===== src/rtl/digital_tx_pkg.sv =====
// Shared types and helpers for the digital TX symbol streamer.
// Optional build macro: DIGITAL_TX_PREAMBLE_EN (enables the preamble state).
package digital_tx_pkg;

    // Streamer FSM states; ST_PRE is only reachable when the preamble is built in.
    typedef enum logic [1:0] {
        ST_IDLE = 2'd0,
        ST_PRE  = 2'd1,
        ST_SEND = 2'd2
    } tx_state_t;

    // Default preamble symbol (alternating bit pattern).
    localparam logic [7:0] DEFAULT_PRE_SYM = 8'h55;

    // Bits needed to index 'value' items; never returns less than 1 so that
    // degenerate sizes (e.g. one symbol per word) still give a legal vector.
    function automatic int clog2_min1(input int value);
        int width;
        width = 32'sd1;
        while ((32'sd1 <<< width) < value) begin
            width = width + 32'sd1;
        end
        return width;
    endfunction

    // Symbols per host word.
    function automatic int spw_of(input int data_width, input int sym_width);
        return data_width / sym_width;
    endfunction

endpackage


===== src/rtl/digital_tx_buf.sv =====
// Word buffer for the digital TX streamer: DEPTH x DATA_WIDTH storage with a
// write pointer (which doubles as the stored-word count), a sticky overflow
// flag and a combinational read port that forwards a same-cycle write.
// Optional build macro: DIGITAL_TX_PREAMBLE_EN (not used in this file).
module digital_tx_buf
    import digital_tx_pkg::*;
#(
    parameter  int DATA_WIDTH = 32,
    parameter  int DEPTH      = 16,
    localparam int AW         = clog2_min1(DEPTH),
    localparam int CNT_W      = AW + 1
) (
    input  logic                  clk,
    input  logic                  rst_n,
    input  logic                  wr_req,
    input  logic                  clr_req,
    input  logic [DATA_WIDTH-1:0] wr_data,
    input  logic [AW-1:0]         rd_addr,
    output logic [DATA_WIDTH-1:0] rd_data,
    output logic [CNT_W-1:0]      words,
    output logic [CNT_W-1:0]      words_next,
    output logic                  overflow
);

    logic [DATA_WIDTH-1:0] mem_r [DEPTH];
    logic [CNT_W-1:0]      ptr_r;
    logic [CNT_W-1:0]      ptr_next_s;
    logic                  ovf_r;
    logic                  full_s;
    logic                  wr_en_s;
    logic [DATA_WIDTH-1:0] rd_data_s;

    assign full_s  = (ptr_r == CNT_W'(DEPTH));
    // Clear wins over a write; a write into a full buffer is dropped.
    assign wr_en_s = wr_req & ~clr_req & ~full_s;

    // Next write pointer, also exported so a same-cycle start sees the new count.
    always_comb begin
        ptr_next_s = ptr_r;
        if (clr_req) begin
            ptr_next_s = '0;
        end else if (wr_en_s) begin
            ptr_next_s = ptr_r + CNT_W'(1);
        end else begin
            ptr_next_s = ptr_r;
        end
    end

    // Write pointer and sticky overflow flag.
    always_ff @(posedge clk) begin
        if (!rst_n) begin
            ptr_r <= '0;
            ovf_r <= 1'b0;
        end else begin
            ptr_r <= ptr_next_s;
            if (clr_req) begin
                ovf_r <= 1'b0;
            end else if (wr_req && full_s) begin
                ovf_r <= 1'b1;
            end else begin
                ovf_r <= ovf_r;
            end
        end
    end

    // Storage array; contents survive frames and clears, only the pointer moves.
    always_ff @(posedge clk) begin
        if (wr_en_s) begin
            mem_r[ptr_r[AW-1:0]] <= wr_data;
        end
    end

    // Read port with write forwarding so a start issued together with the
    // first write can present that word on the very next cycle.
    always_comb begin
        rd_data_s = mem_r[rd_addr];
        if (wr_en_s && (ptr_r[AW-1:0] == rd_addr)) begin
            rd_data_s = wr_data;
        end else begin
            rd_data_s = mem_r[rd_addr];
        end
    end

    assign rd_data    = rd_data_s;
    assign words      = ptr_r;
    assign words_next = ptr_next_s;
    assign overflow   = ovf_r;

endmodule


===== src/rtl/digital_tx_stream.sv =====
// Digital TX symbol streamer: buffers host words and serialises them
// LSB-symbol-first on a ready/valid stream with frame-last marking,
// clamped frame length, start-error pulse and continuous repeat.
// Optional build macro: DIGITAL_TX_PREAMBLE_EN -- when defined, each started
// frame is preceded by PRE_LEN copies of PRE_SYM (not resent on repeat).
module digital_tx_stream
    import digital_tx_pkg::*;
#(
    parameter int DATA_WIDTH = 32,
    parameter int SYM_WIDTH  = 8,
    parameter int DEPTH      = 16,
    parameter int NUM_WIDTH  = 32
`ifdef DIGITAL_TX_PREAMBLE_EN
    ,
    parameter int                   PRE_LEN = 4,
    parameter logic [SYM_WIDTH-1:0] PRE_SYM = SYM_WIDTH'(DEFAULT_PRE_SYM)
`endif
) (
    input  logic                          clk,
    input  logic                          rst_n,
    input  logic                          i_valid,
    input  logic [DATA_WIDTH-1:0]         i_data,
    input  logic                          i_clear,
    input  logic [NUM_WIDTH-1:0]          i_data_num,
    input  logic                          i_tx_start,
    input  logic                          i_repeat,
    input  logic                          i_tx_stop,
    output logic [SYM_WIDTH-1:0]          o_sym_data,
    output logic                          o_sym_valid,
    input  logic                          i_sym_ready,
    output logic                          o_sym_last,
    output logic                          o_busy,
    output logic [clog2_min1(DEPTH):0]    o_words,
    output logic                          o_overflow,
    output logic                          o_err
);

    localparam int SPW    = spw_of(DATA_WIDTH, SYM_WIDTH);
    localparam int SYM_CW = clog2_min1(SPW);
    localparam int AW     = clog2_min1(DEPTH);
    localparam int CNT_W  = AW + 1;
    localparam int CMP_W  = (NUM_WIDTH > CNT_W) ? NUM_WIDTH : CNT_W;
    localparam logic [SYM_CW-1:0] SYM_LAST = SYM_CW'(SPW - 1);
`ifdef DIGITAL_TX_PREAMBLE_EN
    localparam int PRE_CW = clog2_min1(PRE_LEN);
    localparam logic [PRE_CW-1:0] PRE_LAST = PRE_CW'(PRE_LEN - 1);
`endif

    // Frame state: the index registers always point at the symbol currently
    // presented on the output registers.
    tx_state_t           state_r, state_s;
    logic [AW-1:0]       word_r, word_s;
    logic [SYM_CW-1:0]   sym_r, sym_s;
    logic [CNT_W-1:0]    n_r, n_s;
    logic                stop_r, stop_s;
`ifdef DIGITAL_TX_PREAMBLE_EN
    logic [PRE_CW-1:0]   pre_cnt_r, pre_cnt_s;
`endif

    // Registered outputs and their next values.
    logic [SYM_WIDTH-1:0] data_r, data_s;
    logic                 valid_r, valid_s;
    logic                 last_r, last_s;
    logic                 busy_r, busy_s;
    logic                 err_r, err_s;

    logic                 idle_s;
    logic                 xfer_s;
    logic [DATA_WIDTH-1:0] rd_data_s;
    logic [SPW-1:0][SYM_WIDTH-1:0] syms_s;
    logic [CNT_W-1:0]     words_s;
    logic [CNT_W-1:0]     words_next_s;
    logic                 overflow_s;
    logic [CMP_W-1:0]     num_ext_s;
    logic [CMP_W-1:0]     cnt_ext_s;
    logic [CNT_W-1:0]     n_calc_s;

    assign idle_s = (state_r == ST_IDLE);
    assign xfer_s = valid_r & i_sym_ready;
    assign syms_s = rd_data_s;

    digital_tx_buf #(
        .DATA_WIDTH (DATA_WIDTH),
        .DEPTH      (DEPTH)
    ) u_buf (
        .clk        (clk),
        .rst_n      (rst_n),
        .wr_req     (i_valid & idle_s),
        .clr_req    (i_clear & idle_s),
        .wr_data    (i_data),
        .rd_addr    (word_s),
        .rd_data    (rd_data_s),
        .words      (words_s),
        .words_next (words_next_s),
        .overflow   (overflow_s)
    );

    // Frame length clamped to the count after any same-cycle write or clear.
    assign num_ext_s = CMP_W'(i_data_num);
    assign cnt_ext_s = CMP_W'(words_next_s);
    assign n_calc_s  = (num_ext_s < cnt_ext_s) ? CNT_W'(num_ext_s) : words_next_s;

    // Next-state logic: start/reject, preamble count, index advance, repeat/stop.
    always_comb begin
        state_s = state_r;
        word_s  = word_r;
        sym_s   = sym_r;
        n_s     = n_r;
        stop_s  = stop_r;
        err_s   = 1'b0;
`ifdef DIGITAL_TX_PREAMBLE_EN
        pre_cnt_s = pre_cnt_r;
`endif
        case (state_r)
            ST_IDLE: begin
                stop_s = 1'b0;
                if (i_tx_start) begin
                    n_s = n_calc_s;
                    if (n_calc_s == '0) begin
                        err_s = 1'b1;
                    end else begin
                        word_s = '0;
                        sym_s  = '0;
`ifdef DIGITAL_TX_PREAMBLE_EN
                        state_s   = ST_PRE;
                        pre_cnt_s = '0;
`else
                        state_s = ST_SEND;
`endif
                    end
                end else begin
                    n_s = n_r;
                end
            end
            ST_PRE: begin
`ifdef DIGITAL_TX_PREAMBLE_EN
                if (xfer_s) begin
                    if (pre_cnt_r == PRE_LAST) begin
                        state_s   = ST_SEND;
                        pre_cnt_s = '0;
                    end else begin
                        pre_cnt_s = pre_cnt_r + PRE_CW'(1);
                    end
                end else begin
                    pre_cnt_s = pre_cnt_r;
                end
`else
                state_s = ST_IDLE;
`endif
            end
            ST_SEND: begin
                stop_s = stop_r | i_tx_stop;
                if (xfer_s) begin
                    if (last_r) begin
                        if (i_repeat && !stop_s) begin
                            word_s = '0;
                            sym_s  = '0;
                        end else begin
                            state_s = ST_IDLE;
                            stop_s  = 1'b0;
                            word_s  = '0;
                            sym_s   = '0;
                        end
                    end else if (sym_r == SYM_LAST) begin
                        sym_s  = '0;
                        word_s = word_r + AW'(1);
                    end else begin
                        sym_s = sym_r + SYM_CW'(1);
                    end
                end else begin
                    stop_s = stop_r | i_tx_stop;
                end
            end
            default: begin
                state_s = ST_IDLE;
            end
        endcase
    end

    // Output values for the symbol the next state will present.
    always_comb begin
        valid_s = (state_s != ST_IDLE);
        busy_s  = (state_s != ST_IDLE);
        data_s  = '0;
        last_s  = 1'b0;
        if (state_s == ST_SEND) begin
            data_s = syms_s[sym_s];
            last_s = ({1'b0, word_s} == (n_s - CNT_W'(1))) && (sym_s == SYM_LAST);
        end
`ifdef DIGITAL_TX_PREAMBLE_EN
        else if (state_s == ST_PRE) begin
            data_s = PRE_SYM;
            last_s = 1'b0;
        end
`endif
        else begin
            data_s = '0;
            last_s = 1'b0;
        end
    end

    // State and output registers; reset aborts any frame on the spot.
    always_ff @(posedge clk) begin
        if (!rst_n) begin
            state_r <= ST_IDLE;
            word_r  <= '0;
            sym_r   <= '0;
            n_r     <= '0;
            stop_r  <= 1'b0;
            data_r  <= '0;
            valid_r <= 1'b0;
            last_r  <= 1'b0;
            busy_r  <= 1'b0;
            err_r   <= 1'b0;
        end else begin
            state_r <= state_s;
            word_r  <= word_s;
            sym_r   <= sym_s;
            n_r     <= n_s;
            stop_r  <= stop_s;
            data_r  <= data_s;
            valid_r <= valid_s;
            last_r  <= last_s;
            busy_r  <= busy_s;
            err_r   <= err_s;
        end
    end

`ifdef DIGITAL_TX_PREAMBLE_EN
    // Preamble symbol counter.
    always_ff @(posedge clk) begin
        if (!rst_n) begin
            pre_cnt_r <= '0;
        end else begin
            pre_cnt_r <= pre_cnt_s;
        end
    end
`endif

    assign o_sym_data  = data_r;
    assign o_sym_valid = valid_r;
    assign o_sym_last  = last_r;
    assign o_busy      = busy_r;
    assign o_err       = err_r;
    assign o_words     = words_s;
    assign o_overflow  = overflow_s;

endmodule


===== config.mk =====
export PLATFORM = ihp-sg13g2
export DESIGN_NAME = digital_tx_stream
export DESIGN_NICKNAME = d
export VERILOG_FILES = /design/src/rtl/digital_tx_pkg.sv /design/src/rtl/digital_tx_buf.sv /design/src/rtl/digital_tx_stream.sv
export SDC_FILE = /design/constraint.sdc
export NUM_CORES = 1
export LEC_CHECK = 0
export ABC_CLOCK_PERIOD_IN_PS = 2800
export BUFFER_PORTS_ARGS = -buffer_cell sg13g2_buf_2
export CAP_MARGIN = 20
export CORE_MARGIN = 24
export CORE_UTILIZATION = 61
export DETAILED_ROUTE_END_ITERATION = 8
export GPL_TIMING_DRIVEN = 1
export PLACE_DENSITY = 0.82
export REMOVE_ABC_BUFFERS = 1
export SETUP_SLACK_MARGIN = 0.05
export SYNTH_ARGS = -nofsm -noshare
export SYNTH_HDL_FRONTEND = slang
export SYNTH_SLANG_ARGS = --single-unit

===== constraint.sdc =====
create_clock -name clk -period 2.8 [get_ports clk]
set_input_delay 0.28 -clock clk [delete_from_list [all_inputs] [get_ports clk]]
set_output_delay 0.28 -clock clk [all_outputs]
set_load 0.02 [all_outputs]

## Word-level counts from Yosys, hierarchy flattened

Memory sizes are Yosys's and may differ from the RTL's.
Index checks and enable logic that the tools add are counted.

- $add $sub $neg: 4
- Magnitude comparators: 2
- Equal/unequal tests: 7
- Mux-type cells: 33
- Bitwise logic cells: 9
- Reductions and logical operators: 12

Operators with widths:

| kind | number |
|---|---|
| 32-bit by 5-bit < comparator with 1-bit output | 1 |
| 32-bit 2-to-1 mux | 1 |
| 5-bit 2-to-1 mux | 5 |
| 2-bit 2-to-1 mux | 10 |
| 4-bit 2-to-1 mux | 5 |
| 8-bit binary-select mux with 2-bit select | 1 |
| 2-bit equality test (second input constant) | 4 |
| 8-bit 2-to-1 mux | 1 |
| 2-bit case mux with 2 select lines | 2 |
| 4-bit case mux with 2 select lines | 1 |
| 1-bit 2-to-1 mux | 6 |
| 5-bit by 1-bit adder with 5-bit output (second input constant) | 1 |
| 1-bit AND | 5 |
| 4-bit by 5-bit equality test with 1-bit output | 1 |
| 5-bit equality test (second input constant) | 1 |
| 5-bit logical NOT | 1 |
| 5-bit by 1-bit subtractor with 5-bit output (second input constant) | 1 |
| 4-bit by 1-bit adder with 4-bit output (second input constant) | 1 |
| 4-bit equality test | 1 |
| 1-bit logical AND | 4 |
| 2-bit nonzero test | 2 |
| 2-bit by 3-bit < comparator with 1-bit output (second input constant) | 1 |
| 1-bit inverter | 3 |
| 3-bit AND reduction | 1 |
| other kinds (7) | 7 |

- Flip-flop bits (word level): 31
- Bits in writable memories: 512
- Input bits: 72
- Output and inout port bits: 18
- Word-level logic and storage cells: 79
- Memories: 1

Memories:

| memory | words | width | read ports | clocked after Yosys merged registers in | write ports | RTL line | source |
|---|---|---|---|---|---|---|---|
| u_buf.mem_r | 16 | 32 | 1 | 0 | 1 | digital_tx_buf.sv:25 | `logic [DATA_WIDTH-1:0] mem_r [DEPTH];` |

## Logic depth before layout (Yosys ltp)

Gate-level depths: netlist of the first run.

- Depth in word-level cells: 18
- Depth in mapped cells: 22
- Gate-level depth less buffers: 13

## By module

A second synthesis of the first run with hierarchy kept.

- Cells, all modules: 1,668
- Area total of the unflattened synthesis: 47,604.4 um^2

By module, submodules not included:

| module | instances | cells an instance | area each (um^2) | sequential area each (um^2) |
|---|---|---|---|---|
| digital_tx_buf | 1 | 1,468 | 44,501.8 | 25,376.2 |
| digital_tx_stream | 1 | 200 | 3,102.6 | 1,126.7 |

## Least setup slack after synthesis of the first run

No wires, ideal clock.

- Path type: register to register
- Start: reg u_buf.ptr_r[0] (netlist: u_buf.words[0])
- End: reg data_r[0] (netlist: o_sym_data[0])
- Library setup time: 125 ps
- Data arrival time: 2,301 ps
- Data required time: 2,675 ps
- Path slack: 374 ps
- Stages on the path, launching flop included: 18
- Path buffers: 6
- Period minus slack after synthesis: 2,426 ps
- Cell sequence: dfrbpq_1 buf_8 nor2b_2 buf_8 and4_1 o21ai_1 or4_1 or3_1 a21o_2 buf_8 a21oi_2 buf_8 buf_8 buf_2 mux4_1 a221oi_1 a21o_1 nand3_1

- Longest elaborated chain between the ends: 16
- Elaborated cells on any way between the ends: 26
- Classes of those cells: add/sub (1); order compare (1); eq/ne (3); mux (15); bitwise (2); reduce/logical (3); memory (1)

Ends and longest elaborated chain:

| what | RTL line | source |
|---|---|---|
| start, declared | digital_tx_buf.sv:26 | `logic [CNT_W-1:0] ptr_r;` |
| start signal, assigned | digital_tx_buf.sv:55 | `ptr_r <= ptr_next_s;` |
| parallel branches: the longest is 16 deep, another holds 32-bit by 5-bit < comparator with 1-bit output | - |  |
| end signal, assigned | digital_tx_stream.sv:221 | `data_r <= data_s;` |
| end, declared | digital_tx_stream.sv:61 | `logic [SYM_WIDTH-1:0] data_r, data_s;` |

Parallel ways; which one is timed is not known. The select of a mux whose other input is x is not followed.
A chain may end at the register's enable or synchronous reset.

## Worst setup path in the final report of the first run

- Start: reg u_buf.ptr_r[0] (netlist: u_buf.words[0])
- End: reg data_r[3] (netlist: o_sym_data[3])

Same word-level chain as after synthesis.

==> reports/qor.csv, run 1 <==
stage,metric,value,unit
run_status,outcome,finished with violations,
run_status,violations,fanout limit,
setup_path,critPathMaxStageDelay,200,ps
synth,synth_top_area_share,0.534,
die,row_count,74,
synth,yosysWarnings,1,
sta,finalSetupViolations,0,
power,irDropWorstVdd,4.93,mV
die,well_tap_count,0,
sta,fin_crit,2750,ps
grt,grt_pass1_wl,165000,um
routing,metal4_length,7800,um
routing,drt_pass1_iterations,5,
synth,synth_compound_area_frac,0.0513,
power,total_leakage_power,1710,nW
routing,viasPerCell,6.70,
cts,cts_buffer_depth,3,
cts,cts_hold_buffers,0,
die,dieWidth,333,um
layout,insertedDiodeCount,0,
routing,metal3WireLength,49100,um
grt,antenna_found_initial,0,
worst_hold_path,worst_hold_path_type,in -> reg,
synth,synth_area,49600,um^2
synth,yosysTopAreaCell,dfrbpq_1,
routing,postRouteAntennaNets,0,
sta,finalCritPeriodShare,0.983,
sta,skew,7.38,ps
grt,grt_pass1_vias,20849,
layout,final_cell_area,60100,um^2
synth,ys_seq_area_frac,0.534,
cts,cts-buffers-inserted,85,
grt,grt_max_degree,17,
routing,wl_metal2,55400,um
synth,postSynthAreaPerCell,21.8,um^2
layout,synthToLayoutAreaGrowth,21.0,%
setup_path,cp_max_fo,4,
sta,hold_viol_final,0,
cts,h-tree-depth,4,
sta,slew_viol_final,0,
grt,gr-usage-all-layers,0.128,
cts,cts_sinks,541,
layout,finalNetCount,3214,
routing,drc,0,
setup_path,crit_arrival,2950,ps
synth,synthMuxAreaShare,0.246,
die,die-area,111000,um^2
setup_path,crit_type,reg -> reg,
die,coreArea,79800,um^2
synth,synth.area.top_cells,"dfrbpq_1, mux2_1, mux4_1",
cts,path_clk_slew,30,ps
synth,synthCells,2277,
sta,rsz0062_at_grt,true,
placement,place_area,54800,um^2
setup_path,cp_common_cell,buf_1,
sta,timing.fmax,363,MHz
routing,drt-initial-drc-count,1530,
layout,drive_gt1_frac,0.114,
die,start_util,0.622,
placement,dp_cells,2999,
routing,wl_per_cell,35.7,um
layout,fin_cells,3153,
die,fp.dieH,333,um
setup_path,critPathRequiredTime,3000,ps
routing,highest_layer,Metal5,
setup_path,end_kind,register,
cts,root_buffer,buf_16,
cts,cts_tree,built,
setup_path,worstPathCellList,nor2b_2 > buf_2 > nand3_1 > a22oi_1 > nand2_1 > a221oi_1 > buf_2 > buf_2 > a21oi_2 > o21ai_1 > buf_1 > nand2_2 > buf_1 > nor3_2 > buf_8 > buf_1 > a22oi_1 > nand4_1 > buf_1 > nand2_1 > nand3_1,
routing,drt-total-wl,113000,um
setup_path,critPathLaunchType,register,
synth,synth-xor-area-share,0.00234,
layout,fill_cells,3000,
sta,tightest_slew,780,ps
die,io_pins,90,
synth,synth_comb_area_leader,multiplexers,
synth,synth-main-ff-cell,dfrbpq_1,
synth,synth_cell_type_count,41,
sta,drv_fanout,1,
placement,gp_congestion,0.548,
placement,place_hpwl,82100,um
grt,grt-ovfl-total,0,
synth,synth_seq_cells,541,
setup_path,critPathSlowestCell,dfrbpq_2,
power,p_per_area,326,nW/um^2
flow_run,cap_violations,0,
placement,io_buffers,89,
synth,synthSimpleGateAreaFrac,0.104,
sta,relSlewSlack,0.689,
routing,vias,21110,
cts,insertion_delay,320,ps
-- registers in the layout, indices dropped and copies added (netlist names) --
register / count
n_r: 5
o_err: 1
o_sym_data: 8
o_sym_last: 1
state_r: 1
stop_r: 1
sym_r: 2
u_buf.mem_r: 512
u_buf.overflow: 1
u_buf.words: 5
word_r: 4
-- what timing repair did --
action | 4_1_cts | 5_1_grt
setup endpoints to repair | 8 | 9
gates resized for setup | 13 | 71
setup buffers | 6 | 52
pin swaps | 8 | 55
-- path summary, 6_finish.rpt --
kind | from | end | slack [ps] | cells past startpoint
min reg2reg | u_buf.mem_r[3][20] | u_buf.mem_r[3][20] | 310 | 1
max reg2reg | u_buf.words[0] | o_sym_data[3] | 50 | 21
max | u_buf.words[0] | o_sym_data[3] | 50 | 21
min | i_tx_start | o_err | 150 | 3
-- cell usage after synthesis, types with 3 or more instances --
library cell / instances
buf_4: 38
and4_1: 4
nand4_1: 51
a221oi_1: 25
nor2_1: 42
a21oi_1: 29
mux2_1: 540
inv_1: 25
buf_1: 176
or4_1: 3
buf_2: 43
a22oi_1: 35
buf_8: 27
a21oi_2: 3
or3_1: 4
nand2b_1: 11
nor3_2: 4
o21ai_1: 144
nand2_2: 4
and2_1: 57
nor4_1: 10
nand3_1: 235
nand2_1: 67
or2_1: 10
xnor2_1: 8
a21o_1: 14
dfrbpq_1: 541
mux4_1: 64
nor2b_1: 20
nor3_1: 27
-- cell usage in the layout (no fill, tap or decap), types with 3 or more instances in the layout --
cell / instances
buf_8: 35
buf_1: 307
xnor2_1: 8
nor4_1: 10
and4_1: 4
dfrbpq_2: 5
inv_1: 23
tiehi: 541
or2_1: 9
dfrbpq_1: 536
a221oi_1: 25
mux2_1: 540
o21ai_1: 144
buf_4: 30
nand3_1: 235
a21oi_2: 5
or4_1: 3
and2_1: 56
nand2b_1: 10
a21o_2: 5
mux4_1: 64
nor2b_1: 19
a22oi_1: 35
a21o_1: 10
nand2_1: 65
nand4_1: 51
buf_2: 150
nor3_1: 23
or3_1: 4
nor3_2: 8
a21oi_1: 27
nand2_2: 6
nor2b_2: 3
buf_16: 100
inv_2: 3
nor2_1: 42
-- cells by family (layout without fill, tap and decap cells) --
| logic type | count (synthesis) | in the layout |
|---|---|---|
| buffers and inverters | 312 | 648 |
| XOR/XNOR | 8 | 8 |
| other | 1 | 541 |
| AND/OR/NAND/NOR | 560 | 560 |
| flip-flops | 541 | 541 |
| multiplexers | 604 | 604 |
| AO/OA/AOI/OAI | 251 | 251 |
-- power by group --
group | switching (mW) | internal [mW] | total, mW
Sequential | 0.157 | 11.0 | 11.1
Clock | 2.42 | 5.05 | 7.47
Combinational | 0.514 | 0.439 | 0.954
Total | 3.09 | 16.5 | 19.6
-- layout make-up --
type | instances | area, um^2 | area share
clock buffers | 98 | 4420 | 0.0736
inverters | 26 | 147 | 0.00245
multi-input cells | 1423 | 20100 | 0.335
flip-flops and latches | 541 | 26500 | 0.441
tie cells | 541 | 3930 | 0.0654
repair buffers | 524 | 4960 | 0.0826
-- through the flow --
stage	hold WS, ps	setup TNS (ps)	util	total power, mW	setup slack (ps)
3_5_place_dp	302	-951	0.687	12.1	-239
6_report	153	0	0.753	19.6	46.7
5_1_grt	122	-358	0.753	19.9	-67.9
3_3_place_gp	293	-288	0.687	12.1	-113
2_1_floorplan	288	-64380	-	11.7	-3550
4_1_cts	107	0	0.744	19.5	58.3
-- metal layers --
layer   vias up  track usage
Metal5        -      0.00122
Metal4       37       0.0100
Metal3     1121        0.201
Metal2    10033        0.311
Metal1     9919            -
-- critical path, delay by kind of cell (launching register included) --
family	cells	cell delay [ps]
simple gates	8	820
flops	1	200
buf+inv	8	940
compound gates	5	670
(Power assumes the default switching activity.)
==> run 2: changes to the inputs <==
- ABC_AREA: default -> 1
- CORE_UTILIZATION: 61 -> 62
- PLACE_DENSITY: 0.82 -> 0.83
==> reports/qor.csv, run 2 <==
stage,metric,value,unit,change
grt,grt_pass1_wl,192000,um,was 165000 um
setup_path,ff2ff_path_depth,33,,was 21
die,fp.dieH,334,um,was 333 um
synth,postSynthAreaPerCell,15.6,um^2,was 21.8 um^2
cts,path_clk_slew,30,ps,about the same
synth,ys_seq_area_frac,0.524,,was 0.534
run_status,violations,"fanout limit, setup timing",,was fanout limit
sta,skew,7.41,ps,was 7.38 ps
layout,largest_reg_flops,512,,unchanged
synth,synth_seq_cells,541,,unchanged
synth,synth_top_area_share,0.524,,was 0.534
sta,rsz0062_at_grt,true,,unchanged
layout,finalNetCount,4332,,was 3214
grt,antenna_found_initial,0,,unchanged
layout,insertedDiodeCount,0,,unchanged
routing,postRouteAntennaNets,0,,unchanged
routing,drc,0,,unchanged
grt,grt-ovfl-total,0,,unchanged
flow_run,cap_violations,0,,unchanged
synth,synth_area,50600,um^2,was 49600 um^2
die,io_pins,90,,unchanged
synth,yosysMostFrequentCell,nand2_1,,was dfrbpq_1
layout,synthToLayoutAreaGrowth,25.7,%,was 21.0%
sta,finalSetupViolations,8,,was 0
synth,synthCells,3249,,was 2277
sta,tightest_slew,715,ps,was 780 ps
synth,synth-main-ff-cell,dfrbpq_1,,unchanged
run_status,outcome,finished with violations,,unchanged
die,start_util,0.634,,was 0.622
sta,fin_crit,3110,ps,was 2750 ps
routing,drt-initial-drc-count,2590,,was 1530
routing,wl_per_cell,30.3,um,was 35.7 um
sta,finalSetupTns,-1600,ps,was 0 ps
routing,wl_metal2,62700,um,was 55400 um
synth,synth.area.top_cells,"dfrbpq_1, nand3_1, o21ai_1",,"was dfrbpq_1, mux2_1, mux4_1"
setup_path,end_kind,register,,unchanged
sta,finalCritPeriodShare,1.11,,was 0.983
routing,metal4_length,13300,um,was 7800 um
setup_path,critPathMaxStageDelay,210,ps,was 200 ps
die,dieWidth,334,um,was 333 um
cts,h-tree-depth,4,,unchanged
placement,dp_slack,-421,ps,was -239 ps
setup_path,crit_type,reg -> reg,,unchanged
placement,gp_congestion,0.519,,was 0.548
placement,io_buffers,89,,unchanged
layout,final_common_cell,nand2_1,,was tiehi
setup_path,critPathSlowestCell,dfrbpq_2,,unchanged
die,coreArea,79800,um^2,unchanged
cts,cts_buffer_depth,3,,unchanged
synth,yosysTopAreaCell,dfrbpq_1,,unchanged
die,row_count,74,,unchanged
routing,drt-total-wl,129000,um,was 113000 um
grt,grt_pass1_vias,26099,,was 20849
sta,holdWs,132,ps,was 153 ps
setup_path,critPathRequiredTime,3010,ps,was 3000 ps
cts,cts_sinks,541,,unchanged
layout,layout_common_cells,"nand2_1, nand3_1, tiehi",,"was tiehi, mux2_1, dfrbpq_1"
cts,cts_tree,built,,unchanged
synth,synth_cell_type_count,33,,was 41
routing,drt_pass1_iterations,6,,was 5
routing,viasPerCell,6.44,,was 6.70
routing,metal3WireLength,52900,um,was 49100 um
synth,synth_common_cells,"nand2_1, nand3_1, dfrbpq_1",,"was dfrbpq_1, mux2_1, nand3_1"
setup_path,crit_arrival,3310,ps,was 2950 ps
layout,drive_gt1_frac,0.115,,was 0.114
power,irDropWorstVdd,7.89,mV,was 4.93 mV
sta,slew_viol_final,0,,unchanged
grt,gr-usage-all-layers,0.145,,was 0.128
cts,insertion_delay,330,ps,was 320 ps
die,well_tap_count,0,,unchanged
setup_path,cp_common_cell,nand2_2,,was buf_1
cts,cts-buffers-inserted,85,,unchanged
setup_path,cp_max_fo,8,,was 4
placement,place_hpwl,92100,um,was 82100 um
sta,drv_fanout,1,,unchanged
power,total_leakage_power,1540,nW,was 1710 nW
power,p_per_area,309,nW/um^2,was 326 nW/um^2
sta,timing.fmax,322,MHz,was 363 MHz
routing,vias,27503,,was 21110
grt,grt_max_degree,17,,unchanged
worst_hold_path,hold_depth,2,,was 3
setup_path,critPathLaunchType,register,,unchanged
layout,postLayoutCoreUtil,0.797,,was 0.753
power,power.total,19.6,mW,about the same
synth,yosysWarnings,1,,unchanged
cts,cts_hold_buffers,0,,unchanged
sta,hold_viol_final,0,,unchanged
die,die-area,111000,um^2,about the same
cts,root_buffer,buf_16,,unchanged
worst_hold_path,worst_hold_path_type,in -> reg,,unchanged
sta,relSlewSlack,0.715,,was 0.689
sta,worst_slack,-307,ps,was 46.7 ps
run 2: cell types whose count changed in the layout (fill, tap and decap cells not counted), sizes merged, moves of 26 or more:
cell	before	now
inv	26	133
mux4	64	0
o21ai	144	539
nand2b	12	291
nand3	235	548
a22oi	35	9
buf	622	779
nand3b	2	127
nand4	51	4
and2	57	2
nand2	71	627
mux2	540	0
nor3	31	4
run 2: logic make-up after synthesis:
kind of cell,after synthesis,synth area share
xor+xnor,9,0.00258
compound gates,592,0.107
flops,541,0.524
other cells,1,0.000144
buf+inv,430,0.0777
simple gates,1676,0.289
run 2: routing by layer:
| layer | global-route usage | share of wire | up-vias |
|---|---|---|---|
| Metal2 | 0.367 | 0.49 | 12817 |
| Metal3 | 0.214 | 0.41 | 1872 |
| Metal5 | 0.000642 | 0.0024 | - |
| Metal4 | 0.0179 | 0.10 | 49 |
| Metal1 | - | - | 12765 |
run 2: repair_timing:
action | CTS | global route
pin swaps | 36 | 58
endpoints found under the hold margin | 0 | 0
setup buffers | 31 | 13
endpoints found under the setup margin | 8 | 9
gates resized for setup | 87 | 67
run 2: final timing paths:
| check | start | to | slack, ps |
|---|---|---|---|
| min | rst_n | n_r[4] | 130 |
| min reg2reg | u_buf.overflow | u_buf.overflow | 290 |
| max | state_r[1] | o_sym_data[5] | -310 |
| max reg2reg | state_r[1] | o_sym_data[5] | -310 |
run 2: stage by stage:
stage / area [um^2] / std cells
after floorplan: 51300 / 3492
after global placement: 57800 / 4130
after detailed placement: 57900 / 4132
after CTS: 63000 / 4260
after global routing: 63600 / 4271
final: 63600 / 4271
run 2: final cells by class:
class	instances	area (um^2)
clock buffer	98	4420
fill	2956	16200
inverter	133	775
multi-input combinational	2277	20300
sequential	541	26500
tie	541	3930
timing repair buffer	681	7700
run 2: worst max-delay path: cells and delay by family, from the launching register on:
family	cells	cell delay, ps
flip-flops	1	210
buffers and inverters	7	560
AND/OR/NAND/NOR	25	2140
AO/OA/AOI/OAI	1	60
run 2: where the power goes:
group | switching (mW) | total [mW] | internal (mW)
Clock | 2.46 | 7.51 | 5.05
Sequential | 0.139 | 11.1 | 11.0
Combinational | 0.648 | 1.04 | 0.390
